## config.mk

```make
export PLATFORM = asap7
export DESIGN_NAME = imem_program_loader_flat
export DESIGN_NICKNAME = d
export VERILOG_FILES = /design/src/rtl/imem_program_loader_if.sv /design/src/rtl/imem_program_loader.sv /design/src/flat_wrapper.sv
export SDC_FILE = /design/constraint.sdc
export NUM_CORES = 2
export LEC_CHECK = 0
export ABC_AREA = 1
export BUFFER_PORTS_ARGS = -buffer_cell BUFx2_ASAP7_75t_R
export CORE_UTILIZATION = 57
export CORNER = BC
export DETAILED_ROUTE_END_ITERATION = 10
export PLACE_DENSITY_LB_ADDON = 0.08
export SKIP_CTS_REPAIR_TIMING = 1
export SYNTH_ARGS = -nofsm -noshare
export SYNTH_HDL_FRONTEND = slang
export SYNTH_SLANG_ARGS = --single-unit
```

## constraint.sdc

```tcl
# times in ps, capacitances in fF
create_clock -name clk -period 250 [get_ports clk]
set_input_delay 12.5 -clock clk [delete_from_list [all_inputs] [get_ports clk]]
set_output_delay 12.5 -clock clk [all_outputs]
set_load 2 [all_outputs]
```

## src/rtl/imem_program_loader_if.sv

```systemverilog
// Host-side program load channel: byte stream in, load status out.
// The master modport is the host, and the slave modport is the loader.
interface imem_program_loader_if #(
  parameter int unsigned ADDR_W = 8,
  parameter int unsigned DATA_W = 8
);
  logic              load_start;
  logic              load_valid;
  logic [DATA_W-1:0] load_data;
  logic              load_last;
  logic              load_ready;
  logic              cpu_hold;
  logic              load_done;
  logic              load_error;
  logic [ADDR_W:0]   load_count;
  logic [DATA_W-1:0] load_sum;

  modport master (
    output load_start, load_valid, load_data, load_last,
    input  load_ready, cpu_hold, load_done, load_error, load_count, load_sum
  );

  modport slave (
    input  load_start, load_valid, load_data, load_last,
    output load_ready, cpu_hold, load_done, load_error, load_count, load_sum
  );
endinterface

```

## src/rtl/imem_program_loader.sv

```systemverilog
// Writable instruction memory. A host streams a program in from address 0 while the CPU is held.
// The CPU is then released to fetch the new program through a zero-latency read port.
module imem_program_loader #(
  parameter int unsigned ADDR_W     = 8,
  parameter int unsigned DATA_W     = 8,
  parameter int unsigned DEPTH      = 256,
  parameter int unsigned HOLD_EXTRA = 2
) (
  input  logic                  clk,
  input  logic                  reset,
  input  logic [ADDR_W-1:0]     Read_Address,
  output logic [DATA_W-1:0]     Instruction,
  imem_program_loader_if.slave  bus
);

  localparam int unsigned CNT_W  = ADDR_W + 1;
  localparam int unsigned HOLD_W = (HOLD_EXTRA < 2) ? 1 : $clog2(HOLD_EXTRA + 1);

  typedef enum logic [1:0] {
    IDLE    = 2'd0,
    LOAD    = 2'd1,
    RELEASE = 2'd2,
    RUN     = 2'd3
  } state_t;

  state_t              r_state;
  logic [ADDR_W-1:0]   r_addr;
  logic [CNT_W-1:0]    r_count;
  logic [DATA_W-1:0]   r_sum;
  logic                r_done;
  logic                r_error;
  logic [HOLD_W-1:0]   r_hold;

  state_t              w_state_next;
  logic [ADDR_W-1:0]   w_addr_next;
  logic [CNT_W-1:0]    w_count_next;
  logic [DATA_W-1:0]   w_sum_next;
  logic                w_done_next;
  logic                w_error_next;
  logic [HOLD_W-1:0]   w_hold_next;
  logic                w_xfer;

  logic [DATA_W-1:0]   r_mem [DEPTH];

  // A start pulse always wins over a byte presented in the same cycle.
  assign w_xfer = (r_state == LOAD) && bus.load_valid && !bus.load_start;

  // State and status registers.
  always_ff @(posedge clk) begin
    if (reset) begin
      r_state <= IDLE;
      r_addr  <= '0;
      r_count <= '0;
      r_sum   <= '0;
      r_done  <= 1'b0;
      r_error <= 1'b0;
      r_hold  <= '0;
    end else begin
      r_state <= w_state_next;
      r_addr  <= w_addr_next;
      r_count <= w_count_next;
      r_sum   <= w_sum_next;
      r_done  <= w_done_next;
      r_error <= w_error_next;
      r_hold  <= w_hold_next;
    end
  end

  // Next-state and next-status logic.
  always_comb begin
    w_state_next = r_state;
    w_addr_next  = r_addr;
    w_count_next = r_count;
    w_sum_next   = r_sum;
    w_done_next  = r_done;
    w_error_next = r_error;
    w_hold_next  = r_hold;

    if (bus.load_start) begin
      w_state_next = LOAD;
      w_addr_next  = '0;
      w_count_next = '0;
      w_sum_next   = '0;
      w_done_next  = 1'b0;
      w_error_next = 1'b0;
      w_hold_next  = '0;
    end else begin
      case (r_state)
        LOAD: begin
          if (w_xfer) begin
            w_addr_next  = r_addr + ADDR_W'(1);
            w_count_next = r_count + CNT_W'(1);
            w_sum_next   = r_sum + bus.load_data;
            if (bus.load_last) begin
              if (HOLD_EXTRA == 0) begin
                w_state_next = RUN;
                w_done_next  = 1'b1;
              end else begin
                w_state_next = RELEASE;
                w_hold_next  = HOLD_W'(HOLD_EXTRA);
              end
            end else if (r_addr == ADDR_W'(DEPTH - 1)) begin
              w_state_next = IDLE;
              w_error_next = 1'b1;
            end
          end
        end
        RELEASE: begin
          if (r_hold <= HOLD_W'(1)) begin
            w_state_next = RUN;
            w_done_next  = 1'b1;
            w_hold_next  = '0;
          end else begin
            w_hold_next  = r_hold - HOLD_W'(1);
          end
        end
        default: ;
      endcase
    end
  end

  // Program storage. Reset does not clear it, so a reset does not wipe a loaded program.
  always_ff @(posedge clk) begin
    if (!reset && w_xfer) begin
      r_mem[r_addr] <= bus.load_data;
    end
  end

  // A partially loaded program reads back as NOP.
  assign Instruction = ((r_state == RUN) || (r_state == IDLE)) ? r_mem[Read_Address] : '0;

  assign bus.load_ready = (r_state == LOAD);
  assign bus.cpu_hold   = (r_state != RUN);
  assign bus.load_done  = r_done;
  assign bus.load_error = r_error;
  assign bus.load_count = r_count;
  assign bus.load_sum   = r_sum;

endmodule
```

## src/flat_wrapper.sv

```systemverilog
// flat-port wrapper written by rule: the top's interface ports become plain ports
module imem_program_loader_flat 
#(
  parameter int unsigned ADDR_W     = 8,
  parameter int unsigned DATA_W     = 8,
  parameter int unsigned DEPTH      = 256,
  parameter int unsigned HOLD_EXTRA = 2
)
  (clk, reset, Read_Address, Instruction, bus_load_start, bus_load_valid, bus_load_data, bus_load_last, bus_load_ready, bus_cpu_hold, bus_load_done, bus_load_error, bus_load_count, bus_load_sum);
  imem_program_loader_if #(.ADDR_W(ADDR_W), .DATA_W(DATA_W)) bus_i ();
  input  logic clk;
  input  logic reset;
  input  logic [ADDR_W-1:0] Read_Address;
  output logic [DATA_W-1:0] Instruction;
  input wire logic [$bits(bus_i.load_start)-1:0] bus_load_start;
  input wire logic [$bits(bus_i.load_valid)-1:0] bus_load_valid;
  input wire logic [$bits(bus_i.load_data)-1:0] bus_load_data;
  input wire logic [$bits(bus_i.load_last)-1:0] bus_load_last;
  output wire logic [$bits(bus_i.load_ready)-1:0] bus_load_ready;
  output wire logic [$bits(bus_i.cpu_hold)-1:0] bus_cpu_hold;
  output wire logic [$bits(bus_i.load_done)-1:0] bus_load_done;
  output wire logic [$bits(bus_i.load_error)-1:0] bus_load_error;
  output wire logic [$bits(bus_i.load_count)-1:0] bus_load_count;
  output wire logic [$bits(bus_i.load_sum)-1:0] bus_load_sum;
  assign bus_i.load_start = bus_load_start;
  assign bus_i.load_valid = bus_load_valid;
  assign bus_i.load_data = bus_load_data;
  assign bus_i.load_last = bus_load_last;
  assign bus_load_ready = bus_i.load_ready;
  assign bus_cpu_hold = bus_i.cpu_hold;
  assign bus_load_done = bus_i.load_done;
  assign bus_load_error = bus_i.load_error;
  assign bus_load_count = bus_i.load_count;
  assign bus_load_sum = bus_i.load_sum;
  imem_program_loader #(.ADDR_W(ADDR_W), .DATA_W(DATA_W), .DEPTH(DEPTH), .HOLD_EXTRA(HOLD_EXTRA)) u_core (.clk(clk), .reset(reset), .Read_Address(Read_Address), .Instruction(Instruction), .bus(bus_i));
endmodule
```

== Yosys cells after proc, flatten, opt, wreduce, memory -nomap -nowiden ==
Memories as Yosys holds them, arrays and structs flattened.
Index checks and enable logic that the tools add are counted.
W data, S select, Z words.
Cells by class
  add/subtract/negate cells: 4
  mux-type cells: 13
  eq/ne operators: 12
  reductions and logical operators: 16
  bitwise operators: 1
  magnitude comparators: 1
Operators with widths (number)
  $mux W2: 7
  $reduce_and A4 Y1: 3
  $add A9 B1 Y9 const B: 1
  $ne A3 B2 Y1 const B: 3
  $add A8 B1 Y8 const B: 1
  $add A8 B8 Y8: 1
  $eq A8 B8 Y1 const B: 1
  $mux W8: 1
  $pmux W2 S2: 2
  $eq A2 B2 Y1 const B: 2
  $ne A2 B1 Y1 const B: 2
  $ne A2 B2 Y1 const B: 2
  $ne A4 B3 Y1 const B: 1
  $reduce_and A2 Y1: 2
  $logic_and A1 B1 Y1: 3
  $mux W1: 3
  $reduce_and A3 Y1: 1
  $reduce_bool A3 Y1: 1
  $eq A2 B1 Y1 const B: 1
  $le A2 B1 Y1 const B: 1
  $logic_not A1 Y1: 2
  $logic_not A2 Y1: 1
  $reduce_bool A2 Y1: 1
  $reduce_or A2 Y1: 1
  other kinds (3): 3
Word-level totals
  bits in writable memories: 2048
  logic and storage cells: 56
  flip-flop bits (word level): 31
  input port bits: 21
  memories kept: 1
  output and inout port bits: 29
Memory list
  u_core.r_mem: depth 256, width 8, read ports 1, clocked after memory_dff 0, write ports 1, line imem_program_loader.sv:43  | logic [DATA_W-1:0] r_mem [DEPTH];

== Longest topological paths before layout ==
  depth after elaboration: 6
  mapped depth: 15
  gate-level depth less buffers: 11

== Worst setup path before layout ==
No wires, ideal clock.
  kind: reg2reg
  start: register u_core.r_state[1]
  end: memory u_core.r_mem[199][7]
  arrival: 241.2 ps
  setup slack: -6.3 ps
  cell stages (with the launch flop): 12
  buffers on the path: 3
  required time: 234.9 ps
  clock period less this slack: 256.3 ps
  setup time: 15.1 ps
  cells stage by stage: DFFHQNx1 -> INVx3 -> NOR2x2 -> NAND2x2 -> NOR2x2 -> AND3x1 -> BUFx3 -> BUFx3 -> NAND2x1 -> BUFx3 -> NAND2x1 -> OA21x2
On the way
  cells in the longest elaborated chain, start to end: 6
RTL lines
  from (decl): line imem_program_loader.sv:26  | state_t r_state;
  from (signal assigned): line imem_program_loader.sv:59  | r_state <= w_state_next;
  $eq A2 B1 Y1
  named net bus_load_ready: line flat_wrapper.sv:19  | output wire logic [$bits(bus_i.load_ready)-1:0] bus_load_ready;
  $logic_and A1 B1 Y1 (2 in a row): line imem_program_loader.sv:46  | assign w_xfer = (r_state == LOAD) && bus.load_valid && !bus.load_start;
  $logic_and A1 B1 Y1: line imem_program_loader.sv:124  | if (!reset && w_xfer) begin
  $mux W1: line imem_program_loader.sv:124
  $mux W1 (not written as such): line imem_program_loader.sv:125  | r_mem[r_addr] <= bus.load_data;
  to (decl): line imem_program_loader.sv:43
The timed path passes the listed nets, and every way through them passes these cells.

== Worst setup path after layout ==
  start: memory u_core.r_mem[49][4]
  end: output port Instruction[4]
On the way
  cells in the longest elaborated chain, start to end: 2
RTL lines
  $mem_v2 Z256 W8
  $mux W8: line imem_program_loader.sv:130  | assign Instruction = ((r_state == RUN) || (r_state == IDLE)) ? r_mem[Read_Address] : '0;
  to (decl): line flat_wrapper.sv:14  | output logic [DATA_W-1:0] Instruction;
Every way passes these cells.

==> metrics.txt <==
# TYPE chip_impl_metric gauge
chip_impl_metric{name="netlist-cell-type-count",unit=""} 39
chip_impl_metric{name="placement.setup.worst_slack",unit="ps"} -60.21
chip_impl_metric{name="fmax",unit="GHz"} 3.165
chip_impl_metric{name="hpwlAfterDp",unit="mm"} 24.78
chip_impl_metric{name="ff2ff_path_depth",unit=""} 13
chip_impl_info{name="regToRegStartpoint",value="u_core.r_state[1]"} 1
chip_impl_metric{name="netSwitchingPower",unit="mW"} 6.347
chip_impl_metric{name="tightestPinTransition",unit="ps"} 226.5
chip_impl_info{name="critical_path.startpoint",value="u_core.r_mem[49][4]"} 1
chip_impl_metric{name="timing.final.setup_violations",unit=""} 1035
chip_impl_metric{name="pwr_density_cell",unit="nW/um2"} 17030
chip_impl_metric{name="numClockSinks",unit=""} 2079
chip_impl_info{name="route.top_layer_used",value="M6"} 1
chip_impl_metric{name="worst-path-max-fanout",unit=""} 2
chip_impl_metric{name="power.ir.vdd_worst",unit="mV"} 10.24
chip_impl_metric{name="post_layout_minimum_cycle_time",unit="ps"} 316.0
chip_impl_metric{name="grt_pass1_vias",unit=""} 87980
chip_impl_metric{name="floorplan.die_area",unit="um2"} 2810
chip_impl_info{name="timing.critical_path.mode_cell",value="NOR2x1"} 1
chip_impl_metric{name="power.share.sequential",unit=""} 0.458
chip_impl_metric{name="p_leak",unit="nW"} 1050
chip_impl_metric{name="synthesis.nets",unit=""} 11710
chip_impl_info{name="worstSetupPathType",value="reg -> out"} 1
chip_impl_metric{name="via_per_inst",unit=""} 8.217
chip_impl_metric{name="numPlacedInstances",unit=""} 12130
chip_impl_metric{name="yosysWarnings",unit=""} 1
chip_impl_info{name="tritoncts",value="done"} 1
chip_impl_metric{name="floorplan.io_pins",unit=""} 50
chip_impl_metric{name="clk_pin_slew_worst_paths",unit="ps"} 14
chip_impl_metric{name="die_y",unit="um"} 53.01
chip_impl_metric{name="p_sw_frac",unit=""} 0.2321
chip_impl_metric{name="worst_ep_required_time",unit="ps"} 238
chip_impl_metric{name="timing.max_slew.rel_slack",unit=""} 0.2921
chip_impl_metric{name="drt_wl_total",unit="mm"} 37.14
chip_impl_metric{name="ys_ff_latch",unit=""} 2079
chip_impl_metric{name="cts_buffers",unit=""} 106
chip_impl_metric{name="m2Wirelength",unit="mm"} 14.27
chip_impl_metric{name="grt_pass1_wl",unit="mm"} 53.17
chip_impl_metric{name="first_pass_iters",unit=""} 4
chip_impl_metric{name="mappedNetlistArea",unit="um2"} 1483
chip_impl_metric{name="detail_route.wl_per_cell",unit="um"} 2.972
chip_impl_metric{name="postLayoutSetupSlackWorst",unit="ps"} -65.95
chip_impl_metric{name="die_width",unit="um"} 53.01
chip_impl_metric{name="htree_levels",unit=""} 3
chip_impl_metric{name="finalNonFillerCells",unit=""} 12500
chip_impl_info{name="grt_setup_unrepaired",value="yes"} 1
chip_impl_metric{name="synthesis.instances",unit=""} 11680
chip_impl_metric{name="layout.nets",unit=""} 11870
chip_impl_info{name="cts-root-buf",value="BUFx16f"} 1
chip_impl_info{name="startpoint_type",value="register"} 1
chip_impl_metric{name="detailroute.via_count",unit=""} 102700
chip_impl_metric{name="power_frac_comb",unit=""} 0.099
chip_impl_metric{name="final.setup_skew",unit="ps"} 15.49
chip_impl_metric{name="insertedDiodeCount",unit=""} 0
chip_impl_metric{name="routed-wl-m3",unit="mm"} 18.32
chip_impl_metric{name="track_usage",unit=""} 0.1499
chip_impl_metric{name="wl_m4",unit="mm"} 3.978
chip_impl_metric{name="fp.coreArea",unit="um2"} 2588
chip_impl_metric{name="clockPowerShare",unit=""} 0.442
chip_impl_metric{name="route.detailed.drc",unit=""} 0
chip_impl_metric{name="critPathArrivalTime",unit="ps"} 303
chip_impl_metric{name="starting_density_of_the_core",unit=""} 0.5732
chip_impl_metric{name="grt_overflow_total",unit=""} 0
chip_impl_metric{name="antenna_violating_nets_left",unit=""} 0
chip_impl_metric{name="place_congestion",unit=""} 0.5986
chip_impl_metric{name="yosysSeqAreaShare",unit=""} 0.4087
chip_impl_info{name="yosysTopAreaCell",value="DFFHQNx1"} 1
chip_impl_metric{name="final-max-slew-violation-count",unit=""} 0
chip_impl_metric{name="io_buffers",unit=""} 49
chip_impl_metric{name="timing.max_cap.violations",unit=""} 0
chip_impl_metric{name="setup-tns-final",unit="ps"} -6397
chip_impl_metric{name="clkLatencyLatePin",unit="ps"} 90
chip_impl_metric{name="critical-path-max-stage-delay",unit="ps"} 39
chip_impl_metric{name="flow.area_growth_from_synthesis",unit="%"} 8.264
chip_impl_metric{name="detail_route.iter0.violations",unit=""} 1974
chip_impl_metric{name="syn-mean-instance-area",unit="um2"} 0.1270
chip_impl_metric{name="drive_gt1_frac",unit=""} 0.1962
chip_impl_metric{name="min_period_over_period",unit=""} 1.264
chip_impl_info{name="reg2reg_to",value="u_core.r_mem[80][4]"} 1
chip_impl_info{name="worstPathCellList",value="OA21x2, AO21x1, OAI21x1, NOR2x1, NOR2x1, OAI21x1, NOR2x1, NOR2x1, NOR2x2, BUFx6f"} 1
chip_impl_info{name="result_of_the_run",value="finished with violations"} 1
chip_impl_metric{name="grt_start_max_net_pins",unit=""} 86
chip_impl_info{name="crit_path_end_kind",value="output pin"} 1
chip_impl_metric{name="whs_path_depth",unit=""} 8
chip_impl_metric{name="max-clock-path-buffers",unit=""} 3
chip_impl_metric{name="p_int",unit="mW"} 20.99
chip_impl_info{name="critical_path_end",value="Instruction[4]"} 1
chip_impl_info{name="violations",value="negative setup slack"} 1
chip_impl_metric{name="hold_viol_final",unit=""} 0
chip_impl_info{name="post_synth_main_area_contributors",value="DFFHQNx1, NOR2x1, AO21x1"} 1
chip_impl_metric{name="synth_top_cell_area_share",unit=""} 0.4087
chip_impl_metric{name="num_rows",unit=""} 188
chip_impl_metric{name="setup.reg_to_reg.worst_slack",unit="ps"} -25
chip_impl_info{name="hp-class",value="in -> reg"} 1
chip_impl_info{name="slowest_stage",value="DFFHQNx1"} 1
## flip-flops by register name, indices dropped and copies added, names as in the netlist
name	cells
u_core.r_mem	2048
u_core.bus.load_count	9
u_core.bus.load_sum	8
u_core.r_addr	8
u_core.r_hold	2
u_core.r_state	2
u_core.bus.load_done	1
u_core.bus.load_error	1
## Yosys cell counts, drive strengths merged
cell type,number
AND2,69
AND3,139
AND4,4
AND5,2
AO21,2440
AO22,1
AOI21,334
AOI211,64
AOI22,5
BUF,1023
DFFHQN,2079
FA,3
INV,576
MAJ,2
NAND2,238
NAND3,1
NOR2,2778
NOR3,19
OA21,676
OA211,5
OAI21,1070
OAI22,15
OR2,123
OR4,1
OR5,5
XNOR2,5
XOR2,5
## layer usage
metal / up-vias / global-route usage
M1: 38750 / -
M2: 57720 / 0.3735
M3: 5859 / 0.3106
M4: 357 / 0.02866
M5: 2 / 0.01468
M6: 0 / 0
M7: - / 0
## metrics by stage
step	hold slack (ps)	power, mW	util	cell area [um2]
2_1_floorplan	7.234	15.07	-	1486
3_3_place_gp	20.65	15.64	0.5881	1522
3_5_place_dp	21.07	15.65	0.5881	1522
4_1_cts	-94.91	27.34	0.6129	1586
5_1_grt	1.022	27.78	0.6206	1606
6_report	5.532	27.34	0.6206	1606
## layout make-up
| class | instances | area [um2] |
|---|---|---|
| fillers | 13110 | 981.7 |
| multi-input cells | 8011 | 771.4 |
| flip-flops and latches | 2079 | 606.2 |
| repair buffers | 1072 | 122.2 |
| clock buffers | 170 | 61.99 |
| inverters | 576 | 25.41 |
| well taps | 566 | 16.50 |
| clock inverters | 22 | 2.129 |
## worst min-delay path by stage
stage / startpoint / end / slack (ps)
final: bus_load_valid / u_core.r_state[0] / 6
after global routing: bus_load_data[1] / u_core.r_mem[221][1] / 1
after CTS: reset / u_core.r_state[0] / -95
after detailed placement: reset / u_core.r_state[0] / 21
after global placement: reset / u_core.r_state[0] / 21
after floorplan: reset / u_core.r_state[0] / 7
## worst max-delay path: cells and delay by family (launching register included)
kind,cells,cell delay [ps]
simple gates,5,88
compound gates,4,59
flops,1,39
buf+inv,1,16
## logic make-up (layout without fill, tap and decap cells)
| logic type | after synthesis | after routing | share of synthesized area |
|---|---|---|---|
| and+or+nand+nor | 3379 | 3386 | 0.2054 |
| DFF | 2079 | 2079 | 0.4087 |
| buffers and inverters | 1599 | 1840 | 0.07320 |
| xor gates and xnor gates | 10 | 10 | 0.001081 |
| AOI/OAI and AO/OA | 4610 | 4610 | 0.3110 |
| adders and majority gates | 5 | 5 | 0.0005898 |
## layout by cell type, fill, tap and decap left out, drive strengths merged
cell	instances
INV	597
NOR2	2785
OR5	5
CKINVDC	1
AOI22	5
AND4	4
BUF	1242
AND3	139
AO21	2440
AOI21	334
AND2	69
AO22	1
AND5	2
NOR3	19
OR4	1
OAI22	15
NAND3	1
OA211	5
MAJ	2
OA21	676
XOR2	5
DFFHQN	2079
FA	3
NAND2	238
XNOR2	5
OAI21	1070
OR2	123
AOI211	64
## power by group through the flow
stage	sequential [mW]	combinational [mW]	clock, mW
after floorplan	13.0	2.08	0
after global placement	13.0	2.65	0
after detailed placement	13.0	2.65	0
after CTS	12.6	2.65	12.1
after global routing	12.5	2.80	12.5
final	12.5	2.71	12.1
No activity file was read; power rests on OpenSTA's default activity.
